<file path="config.mk">
export PLATFORM = asap7
export DESIGN_NAME = shift_rotate_arbiter
export DESIGN_NICKNAME = d
export VERILOG_FILES = /design/src/rtl/shift_rotate_arbiter.sv
export SDC_FILE = /design/constraint.sdc
export NUM_CORES = 1
export LEC_CHECK = 0
export BUFFER_PORTS_ARGS = -buffer_cell BUFx2_ASAP7_75t_R
export CORE_MARGIN = 2.5
export CORE_UTILIZATION = 47
export CORNER = BC
export DETAILED_ROUTE_END_ITERATION = 16
export HOLD_SLACK_MARGIN = 12.0
export PLACE_DENSITY_LB_ADDON = 0.25
export SETUP_SLACK_MARGIN = 10.0
export SYNTH_ARGS = -nofsm -noshare
export SYNTH_HDL_FRONTEND = slang
export SYNTH_SLANG_ARGS = --single-unit
</file>
<file path="constraint.sdc">
# times in ps, capacitances in fF
create_clock -name clk -period 220 [get_ports clk]
set_clock_uncertainty 15 [all_clocks]
set_input_delay 44 -clock clk [delete_from_list [all_inputs] [get_ports clk]]
set_output_delay 44 -clock clk [all_outputs]
set_load 2 [all_outputs]
</file>
<file path="src/rtl/shift_rotate_arbiter.sv">
// ----------------------------------------------------------------------------
// shift_rotate_arbiter
//   Shares one combinational shift_rotate_unit between two requesters.
//   Round-robin arbitration, operand registering, one EXEC cycle driving the
//   unit, result capture, and routing of the result back to the owner.
//
// Ports
//   clk, rst                         clock, synchronous active-high reset
//   reqN_valid/ready/a/b/op          request channel of requester N (N=0,1)
//   respN_valid/ready/data           response channel of requester N
//   sru_a/sru_b/sru_op               operands presented to the unit
//   sru_out                          result returned by the unit
// ----------------------------------------------------------------------------
module shift_rotate_arbiter #(
  parameter int DATA_W = 32,
  parameter int AMT_W  = 5,
  parameter int OP_W   = 3
) (
  input  logic              clk,
  input  logic              rst,
  input  logic              req0_valid,
  output logic              req0_ready,
  input  logic [DATA_W-1:0] req0_a,
  input  logic [AMT_W-1:0]  req0_b,
  input  logic [OP_W-1:0]   req0_op,
  output logic              resp0_valid,
  input  logic              resp0_ready,
  output logic [DATA_W-1:0] resp0_data,
  input  logic              req1_valid,
  output logic              req1_ready,
  input  logic [DATA_W-1:0] req1_a,
  input  logic [AMT_W-1:0]  req1_b,
  input  logic [OP_W-1:0]   req1_op,
  output logic              resp1_valid,
  input  logic              resp1_ready,
  output logic [DATA_W-1:0] resp1_data,
  output logic [DATA_W-1:0] sru_a,
  output logic [AMT_W-1:0]  sru_b,
  output logic [OP_W-1:0]   sru_op,
  input  logic [DATA_W-1:0] sru_out
);

  typedef enum logic [1:0] {IDLE, EXEC, RESP} state_t;

  state_t              state_q;
  logic                owner_q;
  logic                last_grant_q;
  logic [DATA_W-1:0]   a_q;
  logic [AMT_W-1:0]    b_q;
  logic [OP_W-1:0]     op_q;
  logic [DATA_W-1:0]   res_q;

  logic gnt0, gnt1;

  // On a tie, the requester that did not win last time is granted.
  always_comb begin
    gnt0 = req0_valid && (!req1_valid || last_grant_q);
    gnt1 = req1_valid && (!req0_valid || !last_grant_q);
  end

  assign req0_ready  = (state_q == IDLE) && gnt0;
  assign req1_ready  = (state_q == IDLE) && gnt1;
  assign resp0_valid = (state_q == RESP) && !owner_q;
  assign resp1_valid = (state_q == RESP) &&  owner_q;
  // Both response data outputs carry the captured result; only the owner's
  // valid qualifies it.
  assign resp0_data  = res_q;
  assign resp1_data  = res_q;
  assign sru_a       = a_q;
  assign sru_b       = b_q;
  assign sru_op      = op_q;

  always_ff @(posedge clk) begin
    if (rst) begin
      state_q      <= IDLE;
      owner_q      <= 1'b0;
      last_grant_q <= 1'b1;
      a_q          <= '0;
      b_q          <= '0;
      op_q         <= '0;
      res_q        <= '0;
    end else begin
      case (state_q)
        IDLE: begin
          if (gnt0) begin
            a_q     <= req0_a;
            b_q     <= req0_b;
            op_q    <= req0_op;
            owner_q <= 1'b0;
            state_q <= EXEC;
          end else if (gnt1) begin
            a_q     <= req1_a;
            b_q     <= req1_b;
            op_q    <= req1_op;
            owner_q <= 1'b1;
            state_q <= EXEC;
          end
        end
        EXEC: begin
          res_q   <= sru_out;
          state_q <= RESP;
        end
        RESP: begin
          if (owner_q ? resp1_ready : resp0_ready) begin
            last_grant_q <= owner_q;
            state_q      <= IDLE;
          end
        end
        default: state_q <= IDLE;
      endcase
    end
  end

endmodule

</file>
==> results of run 1 <==
tightest hold or removal path, stage by stage:
cell	delay [ps]
BUFx2	11
AO21x1	13
OA211x2	21
timing repair:
action | in CTS | in global routing
setup buffers | 3 | 2
resized for setup | 8 | 4
hold buffers | 3 | 10
pin swaps | 1 | 1
setup endpoints to repair | 4 | 4
endpoints found under the hold margin | 2 | 10
routing by layer:
| layer | up-vias | routed length (um) | GRT usage |
|---|---|---|---|
| M1 | 1936 | - | - |
| M2 | 2495 | 570 | 0.146 |
| M3 | 389 | 653 | 0.125 |
| M4 | 123 | 337 | 0.0791 |
| M5 | 2 | 176 | 0.0503 |
| M6 | 2 | 0 | 0 |
| M7 | - | 1 | 0 |
cell type report:
cell class / instances / area, um2
sequential: 76 / 22.2
fill: 606 / 39.6
inverter: 78 / 3.43
tap: 78 / 2.27
clock buffer: 16 / 1.72
timing repair buffer: 262 / 20.2
multi-input combinational: 244 / 23.8
per-stage QoR:
step / total power [mW] / instances / setup TNS [ps] / utilization / cell area, um2
2_1_floorplan: 0.983 / 470 / 0 / - / 55.0
3_3_place_gp: 1.13 / 720 / 0 / 0.620 / 70.1
3_5_place_dp: 1.13 / 720 / 0 / 0.620 / 70.1
4_1_cts: 1.48 / 742 / 0 / 0.642 / 72.6
5_1_grt: 1.52 / 754 / -0.582 / 0.650 / 73.6
6_report: 1.48 / 754 / 0 / 0.650 / 73.6
power by group:
| part | switching, mW | internal (mW) |
|---|---|---|
| combinational | 0.228 | 0.255 |
| sequential | 0.0339 | 0.607 |
| clock | 0.175 | 0.178 |
| total | 0.437 | 1.04 |
cell families after synthesis:
logic type / Yosys count / synth area share
AOI/OAI and AO/OA: 119 / 0.231
DFF: 76 / 0.403
buffers and inverters: 150 / 0.166
and+or+nand+nor: 125 / 0.200
flip-flops by register name, indices dropped and copies added (netlist names):
signal,flops
owner_q,1
state_q,2
sru_op,3
sru_b,5
last_grant_q,1
sru_a,32
resp0_data,32
placed cells by master, fill, tap and decap left out, types with 3 or more instances in the layout:
cell	count
NAND2x1	42
OA211x2	74
BUFx4f	3
BUFx3	17
DFFHQNx1	74
OR3x1	32
BUFx6f	10
AND3x1	44
BUFx4	9
AO21x1	40
BUFx2	237
INVx1	77
worst max path at each step:
stage | slack [ps] | end | depth (start not counted) | from
final | 6 | req1_ready | 3 | state_q[0]
after global routing | -0.6 | req1_ready | 3 | state_q[0]
after CTS | 5 | resp1_valid | 3 | state_q[0]
after detailed placement | 14 | sru_a[8] | 6 | req1_valid
after global placement | 18 | sru_a[12] | 6 | req1_valid
after floorplan | 42 | req0_ready | 3 | last_grant_q
==> metrics.md, run 1 <==
| Metric | Value |
|---|---|
| Cell Rows | 39 |
| Largest delay share family, worst path | flip-flops |
| Slowest stage delay, CP | 44 ps |
| Synth cell count leaders | INVx1 (77), DFFHQNx1 (76), OA211x2 (74), BUFx2 (62), AND3x1 (44) |
| DRT Pass-1 Iters | 3 |
| Die W | 15.8 um |
| Vias per inst | 6.56 |
| Count leader, synth | INVx1 |
| P&R area growth vs syn | 33.8% |
| Global router's overall resource usage | 0.0795 |
| Synth cell types | 19 |
| CP arrival | around 150 ps |
| CTS sink count | 76 |
| Initial Util | 0.486 |
| Post-synth net total | 588 |
| IO Port Bufs | roughly 230 |
| Yosys top cell by area | DFFHQNx1 |
| Ys async rst share | 0 |
| Vias in the first global route | 4639 |
| Final GP Congestion | 0.557 |
| Setup-failing EPs final | 0 |
| HPWL Detailed | 1400 um |
| Ys Warns | 1 |
| Drt wl/cell | between 2 and 2.5 um |
| Share of Yosys cell area claimed by the top area cell type | 0.403 |
| Mapped Cells | 470 |
| Reg2Reg Capture Point | sru_a[30] |
| Fmax | 4670 MHz |
| Die span in y | 15.8 um |
| Slew HR | 0.741 |
| DRC | 0 |
| Clk root buf | BUFx4 |
| Clk Latency, worst-skew pair | 46 ps |
| Flop2flop setup slack | 25 ps |
| Peak supply drop | 9.40 mV |
| Final slew viol count | 0 |
| Area of the core | roughly 110 um2 |
| Cell Pwr Density | 20100 mW/mm2 |
| Dpl ws | roughly 14 ps |
| Cts bufs inserted | 9 |
| Hold depth | 3 |
| Antenna-violating nets left | 0 |
| Post-synth top flop | DFFHQNx1 |
| R2R depth | 6 |
| RSZ-0062 raised after global routing | true |
| First-pass GRT wire length | roughly 2500 um |
| Final hold viol count | 0 |
| CTS H-Tree Depth | 3 |
| Clk slew on worst S/H paths | roughly 18 ps |
| Slew @ Worst Pin | just over 80 ps |
| Clock buffer depth | 2 |
| Post-synthesis sequential area ratio | 0.403 |
| CP Cell Sequence | AND2x4, OA211x2, BUFx6f |
| Flops & latches, synth | 76 |
| Largest net degree at the start of global routing | 41 |
| Status | finished, final reports clean |
| Antenna cells | 0 |
| Post-Synthesis Cell Area | 55.0 um2 |
| Post-Route WL | 1740 um |
| Critical Path RT | 161 ps |
| CTS tree | built |
| Grt total ovfl | 0 |
| Hold Path Sink | sru_b[3] |
| Top post-synthesis cells by area | DFFHQNx1 (40%), OA211x2 (16%), BUFx2 (8.2%), AND3x1 (7.0%), NAND2x1 (6.8%) |
| Slowest CP cell | DFFHQNx1 |
| Worst-path maximum fanout | 4 |
| Worst hold slack | 14.2 ps |
| Nets@finish | 789 |
| Mean Syn Cell Area | approximately 0.12 um2 |
| Crit path kind | register to primary output |
| Buffer and inverter count on the worst path | 1 |
| Final WS setup | 6.05 ps |
| DR vias | 4947 |
| Period utilization | 0.972 |
| Max Cap Violations | 0 |
| R2R Path Start | state_q[1] |
| Ratio of cells with drive above 1 in the final layout | 0.534 |
| Hold crit path type | input pin to register |
| Worst setup SP type | register |
| DIE AREA | 250 um2 |
| Static leakage | around 46 nW |
| Worst hold start | req1_b[3] |
| Initial DRC Count | 143 |
| Crit. End Element | primary output |
| Tmin final | 214 ps |
| I/O Pins | ~230 |
(Power assumes the default switching activity.)
==> run 2: changes to the inputs <==
==> constraint.sdc (replaced) <==
# times in ps, capacitances in fF
create_clock -name clk -period 205 [get_ports clk]
set_clock_uncertainty 15 [all_clocks]
set_input_delay 41 -clock clk [delete_from_list [all_inputs] [get_ports clk]]
set_output_delay 41 -clock clk [all_outputs]
set_load 2 [all_outputs]
==> metrics.md, run 2 (synthesis gave the netlist of run 1 again) <==
| Metric | Value |
|---|---|
| Slowest CP cell | DFFHQNx1 |
| Setup-failing EPs final | 2 (+2) |
| Buffer and inverter count on the worst path | 2 (+1) |
| CP Cell Sequence | NAND2x1, BUFx6f, AND3x1, BUFx3 |
| Nets@finish | 824 (+4.4%) |
| Cell Pwr Density | 21900 mW/mm2 (+9.2%) |
| Worst-path maximum fanout | 2 (-2) |
| Die W | 15.8 um (unchanged) |
| Area of the core | 113 um2 (unchanged) |
| Critical Path RT | 149 ps (-12 ps) |
| Clk slew on worst S/H paths | 17 ps (about the same) |
| Multi-input logic area | 23.7 um2 (-0.25%) |
| Slew HR | 0.780 (+0.0398) |
| Drt wl/cell | 2.26 um (-2.2%) |
| Ratio of cells with drive above 1 in the final layout | 0.553 (+0.0187) |
| CP arrival | 155 ps (about the same) |
| Largest delay share family, worst path | flip-flops |
| Int Power | 1.20 mW (+15%) |
| CTS sink count | 76 (unchanged) |
| M4 WL | 349 um (+3.6%) |
| End of the critical path | req0_ready |
| Flop2flop setup slack | 2 ps (-24 ps) |
| Slew @ Worst Pin | 70.3 ps (-12.7 ps) |
| Reg area | 22.2 um2 (-0.13%) |
| # fillers | 600 (-0.99%) |
| Path length in cells of the critical path | 4 (+1) |
| Worst hold slack | 15.2 ps (+1.02 ps) |
| Antenna cells | 0 (unchanged) |
| I/O Pins | 226 (unchanged) |
| R2R Path Start | state_q[0] |
| Largest net degree at the start of global routing | 56 (+37%) |
| Logic gate share of total power | 0.314 (-0.013) |
| Status | complete, but fails checks |
| Cts bufs inserted | 9 (unchanged) |
| RSZ-0062 raised after global routing | true |
| Hold crit path type | input pin to register |
| Most common cell after layout, fill and taps aside | BUFx2 |
| DP Cell Count | 716 (-0.56%) |
| IO Port Bufs | 225 (unchanged) |
| Reg2Reg Capture Point | sru_a[22] |
| Vias in the first global route | 4770 (+2.8%) |
| M2 Routed Length | 563 um (-1.2%) |
| Final cell utilization of the core | 0.675 (+0.0253) |
| DRC | 0 (unchanged) |
| Post-Route WL | 1780 um (+2.4%) |
| Fmax | 4730 MHz |
| Global router's overall resource usage | 0.0811 (+0.00158) |
| Clock buffer depth | 2 (unchanged) |
| Final WS setup | -6.41 ps (-12.5 ps) |
| Crit path kind | register to primary output |
| Final GP Congestion | 0.555 (-0.34%) |
| Initial DRC Count | 183 (+28%) |
| Grt total ovfl | 0 (unchanged) |
| First-pass GRT wire length | 2570 um (+2.9%) |
| Die span in y | 15.8 um (unchanged) |
| Dpl ws | 17.8 ps (+4.04 ps) |
| Initial Util | 0.486 (unchanged) |
| Period utilization | 1.03 |
| Vias per inst | 6.42 (-2.2%) |
| Crit. End Element | primary output |
| CTS H-Tree Depth | 3 (unchanged) |
| Max Cap Violations | 0 (unchanged) |
| DR vias | 5062 (+2.3%) |
| CTS tree | built |
| Slowest stage delay, CP | 43 ps (about the same) |
| Psw | 480 uW (+9.9%) |
| Cell Rows | 39 (unchanged) |
| Antenna-violating nets left | 0 (unchanged) |
| Sequential Power Share | 0.409 (-0.025) |
| HPWL Detailed | 1370 um (-2.1%) |
| P&R area growth vs syn | 39.0% |
| Most frequent cells in the layout | BUFx2 (267), INVx1 (77), DFFHQNx1 (76) |
| Clk Latency, worst-skew pair | 45 ps (about the same) |
| DIE AREA | 250 um2 (unchanged) |
| Final slew viol count | 0 (unchanged) |
| M3 WL | 677 um (+3.7%) |
| Final hold viol count | 0 (unchanged) |
| Failing checks | setup timing |
| Final std cells w/o fill | 789 (+4.6%) |
| Static leakage | 48.6 nW (+5.1%) |
| Peak supply drop | 9.98 mV (+6.2%) |
| Worst setup SP type | register |
| Switching share of power | 0.287 (-0.00933) |
| Clock Power Share | 0.277 (+0.038) |
| Tmin final | 211 ps |
| Crit path launch | last_grant_q |
| R2R depth | 7 (+1) |
| DRT Pass-1 Iters | 4 (+1) |
| Clk root buf | BUFx4 |
-- run 2: cell types whose count changed in the layout (fill, tap and decap cells not counted), moves of 2 or more --
cell / previous run / this run
BUFx2: 237 / 267
BUFx3: 17 / 22
BUFx6f: 10 / 7
DFFHQNx1: 74 / 76
DFFHQNx2: 2 / 0
-- run 2: worst min-delay path by stage --
stage,start,to,cells past startpoint
global route,rst,last_grant_q,3
global placement,resp0_data[7],resp0_data[7],2
floorplan,rst,state_q[0],1
CTS,req1_a[2],sru_a[2],3
detailed placement,resp0_data[1],resp0_data[1],2
finish,rst,last_grant_q,3
-- run 2: what timing repair did --
action / CTS / global route
pin swaps: 3 / 3
gates cloned: 0 / 1
endpoints found under the hold margin: 42 / 1
endpoints found under the setup margin: 4 / 4
gates resized for setup: 7 / 2
setup buffers: 4 / 7
hold buffers: 44 / 1
-- run 2: routing by layer --
layer  track usage  up-vias
M4          0.0709      126
M3           0.137      443
M6               0        2
M7               0        -
M1               -     2006
M5          0.0522        2
M2           0.146     2483
-- run 2: power groups by stage --
stage / Sequential, mW / Clock [mW] / Combinational [mW]
final: 0.686 / 0.464 / 0.526
after global routing: 0.689 / 0.483 / 0.553
after CTS: 0.686 / 0.469 / 0.520
after detailed placement: 0.706 / 0 / 0.493
after global placement: 0.706 / 0 / 0.489
after floorplan: 0.703 / 0 / 0.352
-- run 2: area by class of cell --
type	count	area share
multi-input cells	244	0.310
repair buffers	297	0.296
flip-flops and latches	76	0.290
inverters	78	0.0452
well taps	78	0.0298
clock buffers	15	0.0279
clock inverters	1	0.000954
-- run 2: worst register-to-register path: cells and delay by family (launching register included) --
family | cells | stage delay, ps
and+or+nand+nor | 2 | 52
buffers and inverters | 3 | 49
DFF | 1 | 47
AOI/OAI and AO/OA | 2 | 32
-- run 2: metrics by stage --
step,setup TNS (ps),cell area [um2],power (mW)
floorplan,0,55.0,1.05
global placement,0,69.6,1.19
detailed placement,0,69.6,1.20
CTS,-22.1,75.6,1.67
global route,-67.6,76.4,1.72
finish,-12.0,76.4,1.68
==> run 3: changes to the inputs <==
--- a/config.mk
+++ b/config.mk
@@ -6,8 +6,10 @@
 export NUM_CORES = 1
 export LEC_CHECK = 0
 export BUFFER_PORTS_ARGS = -buffer_cell BUFx2_ASAP7_75t_R
+export CELL_PAD_IN_SITES_DETAIL_PLACEMENT = 1
+export CELL_PAD_IN_SITES_GLOBAL_PLACEMENT = 1
 export CORE_MARGIN = 2.5
-export CORE_UTILIZATION = 47
+export CORE_UTILIZATION = 34
 export CORNER = BC
 export DETAILED_ROUTE_END_ITERATION = 16
 export HOLD_SLACK_MARGIN = 12.0
==> metrics.md, run 3 (synthesis gave the netlist of run 1 again) <==
| Metric | Value |
|---|---|
| Status | complete, but fails checks |
| Failing checks | setup timing |
| CP arrival | 155 ps (about the same) |
| Hold crit path type | input pin to register |
| Vias in the first global route | 4928 (+3.3%) |
| Largest net degree at the start of global routing | 49 (-13%) |
| Fmax | 4740 MHz (+0.19%) |
| CTS sink count | 76 (unchanged) |
| Grt total ovfl | 0 (unchanged) |
| Dpl ws | 17.3 ps (-0.425 ps) |
| Hold Path Sink | last_grant_q |
| Worst-path maximum fanout | 3 (+1) |
| Final GP Congestion | 0.539 (-3.0%) |
| Initial DRC Count | 101 (-45%) |
| Vias per inst | 6.37 (-0.71%) |
| Sequential Power Share | 0.438 (+0.029) |
| DR vias | 5077 (+0.30%) |
| Most common cell after layout, fill and taps aside | BUFx2 |
| Reg2Reg Capture Point | sru_a[23] |
| Switching share of power | 0.302 (+0.0158) |
| Die W | 17.7 um (+12%) |
| Period utilization | 1.03 (-0.00193) |
| Drt wl/cell | 2.43 um (+7.5%) |
| Psw | 474 uW (-1.3%) |
| Crit. End Element | primary output |
| Peak supply drop | 3.76 mV (-62%) |
| Slowest CP cell | DFFHQNx1 |
| Clock buffer depth | 2 (unchanged) |
| First-pass GRT wire length | 2840 um (+11%) |
| R2R depth | 6 (-1) |
| Final hold viol count | 0 (unchanged) |
| Global router's overall resource usage | 0.0719 (-0.00919) |
| Flop2flop setup slack | 19 ps (+17 ps) |
| Max Cap Violations | 0 (unchanged) |
| Worst hold start | rst |
| M4 WL | 324 um (-7.2%) |
| Clk slew on worst S/H paths | 17 ps (about the same) |
| Critical Path RT | 149 ps (about the same) |
| Post-Route WL | 1930 um (+8.6%) |
| Final std cells w/o fill | 797 (+1.0%) |
| Clk root buf | BUFx4 |
| Crit path kind | register to primary output |
| Antenna cells | 0 (unchanged) |
| DIE AREA | 314 um2 (+25%) |
| Area of the core | 157 um2 (+39%) |
| CTS tree | built |
| Logic gate share of total power | 0.332 (+0.018) |
| P&R area growth vs syn | 37.5% |
| Worst setup SP type | register |
| Die span in y | 17.7 um (+12%) |
| R2R Path Start | state_q[0] |
| M3 WL | 721 um (+6.5%) |
| Final WS setup | -6.01 ps (+0.396 ps) |
| Antenna-violating nets left | 0 (unchanged) |
| DRT Pass-1 Iters | 4 (unchanged) |
| Slew @ Worst Pin | 69.9 ps (-0.374 ps) |
| IO Port Bufs | 225 (unchanged) |
| Slowest stage delay, CP | 44 ps (about the same) |
| Final slew viol count | 0 (unchanged) |
| CP Cell Sequence | AND2x4, OA211x2, BUFx6f |
| HPWL Detailed | 1520 um (+11%) |
| M2 Routed Length | 684 um (+21%) |
| Tmin final | 211 ps (-0.396 ps) |
| Slew HR | 0.781 (+0.00117) |
| Int Power | 1.09 mW (-8.6%) |
| Sum Neg Setup Slack | -15.8 ps (-3.81 ps) |
| Initial Util | 0.350 (-0.136) |
| Largest delay share family, worst path | flip-flops |
| Ratio of cells with drive above 1 in the final layout | 0.549 (-0.00381) |
| Cell Rows | 46 (+18%) |
| Hold depth | 3 (unchanged) |
| DRC | 0 (unchanged) |
| Buffer and inverter count on the worst path | 1 (-1) |
| CTS H-Tree Depth | 3 (unchanged) |
| Static leakage | 47.0 nW (-3.2%) |
| Clk Latency, worst-skew pair | 46 ps (about the same) |
| DP Cell Count | 732 (+2.2%) |
| Nets@finish | 819 (-0.61%) |
| Clock Power Share | 0.230 (-0.047) |
| Cell Pwr Density | 20700 mW/mm2 (-5.4%) |
| I/O Pins | 226 (unchanged) |
| Setup-failing EPs final | 4 (+2) |
| Cts bufs inserted | 9 (unchanged) |
| Most frequent cells in the layout | BUFx2 (270), INVx1 (77), DFFHQNx1 (76) |
| RSZ-0062 raised after global routing | true |
run 3: worst max path at each step:
stage          slack (ps)          end       start  cells past startpoint
3_3_place_gp           20    sru_a[25]  req0_valid                      5
2_1_floorplan          29     sru_a[6]  state_q[0]                      6
6_report               -6   req1_ready  state_q[0]                      3
4_1_cts                -8   req1_ready  state_q[0]                      3
3_5_place_dp           17     sru_a[2]  req1_valid                      6
5_1_grt               -11  resp1_valid  state_q[0]                      3
run 3: metrics by stage:
stage	instance area (um2)	hold slack [ps]	power [mW]	utilization
detailed placement	70.1	38.1	1.21	0.447
finish	75.6	13.8	1.57	0.482
global placement	70.1	37.9	1.20	0.447
CTS	75.5	12.4	1.58	0.481
global route	75.6	12.6	1.62	0.482
floorplan	55.0	22.4	1.05	-
run 3: per-layer routing:
layer | part of all wire | vias up | track usage
M3 | 0.37 | 370 | 0.113
M4 | 0.17 | 125 | 0.0637
M1 | - | 1995 | -
M5 | 0.11 | 0 | 0.0522
M2 | 0.35 | 2587 | 0.132
M6 | 0 | 0 | 0
M7 | 0 | - | 0
run 3: cell type report:
type	instances	area (um2)
flip-flops and latches	76	22.2
repair buffers	292	22.1
inverters	78	3.43
clock inverters	1	0.0729
fillers	1179	81.4
multi-input cells	244	23.7
well taps	92	2.68
clock buffers	14	1.49
run 3: what timing repair did:
item / CTS / global route
setup buffers: 4 / 0
setup endpoints to repair: 4 / 4
hold endpoints to repair: 43 / 1
pin swaps: 2 / 0
gates resized for setup: 6 / 0
gates cloned: 0 / 0
hold buffers: 45 / 1
run 3: power groups by stage:
| stage | registers, mW | clock network, mW | logic (mW) |
|---|---|---|---|
| final | 0.687 | 0.360 | 0.521 |
| after global routing | 0.690 | 0.382 | 0.549 |
| after CTS | 0.687 | 0.366 | 0.527 |
| after detailed placement | 0.706 | 0 | 0.500 |
| after global placement | 0.706 | 0 | 0.495 |
| after floorplan | 0.703 | 0 | 0.352 |
run 3: worst min-delay path, delay by kind of cell:
kind / cells / cell delay, ps
buffers and inverters: 2 / 23
AND/OR/NAND/NOR: 1 / 11
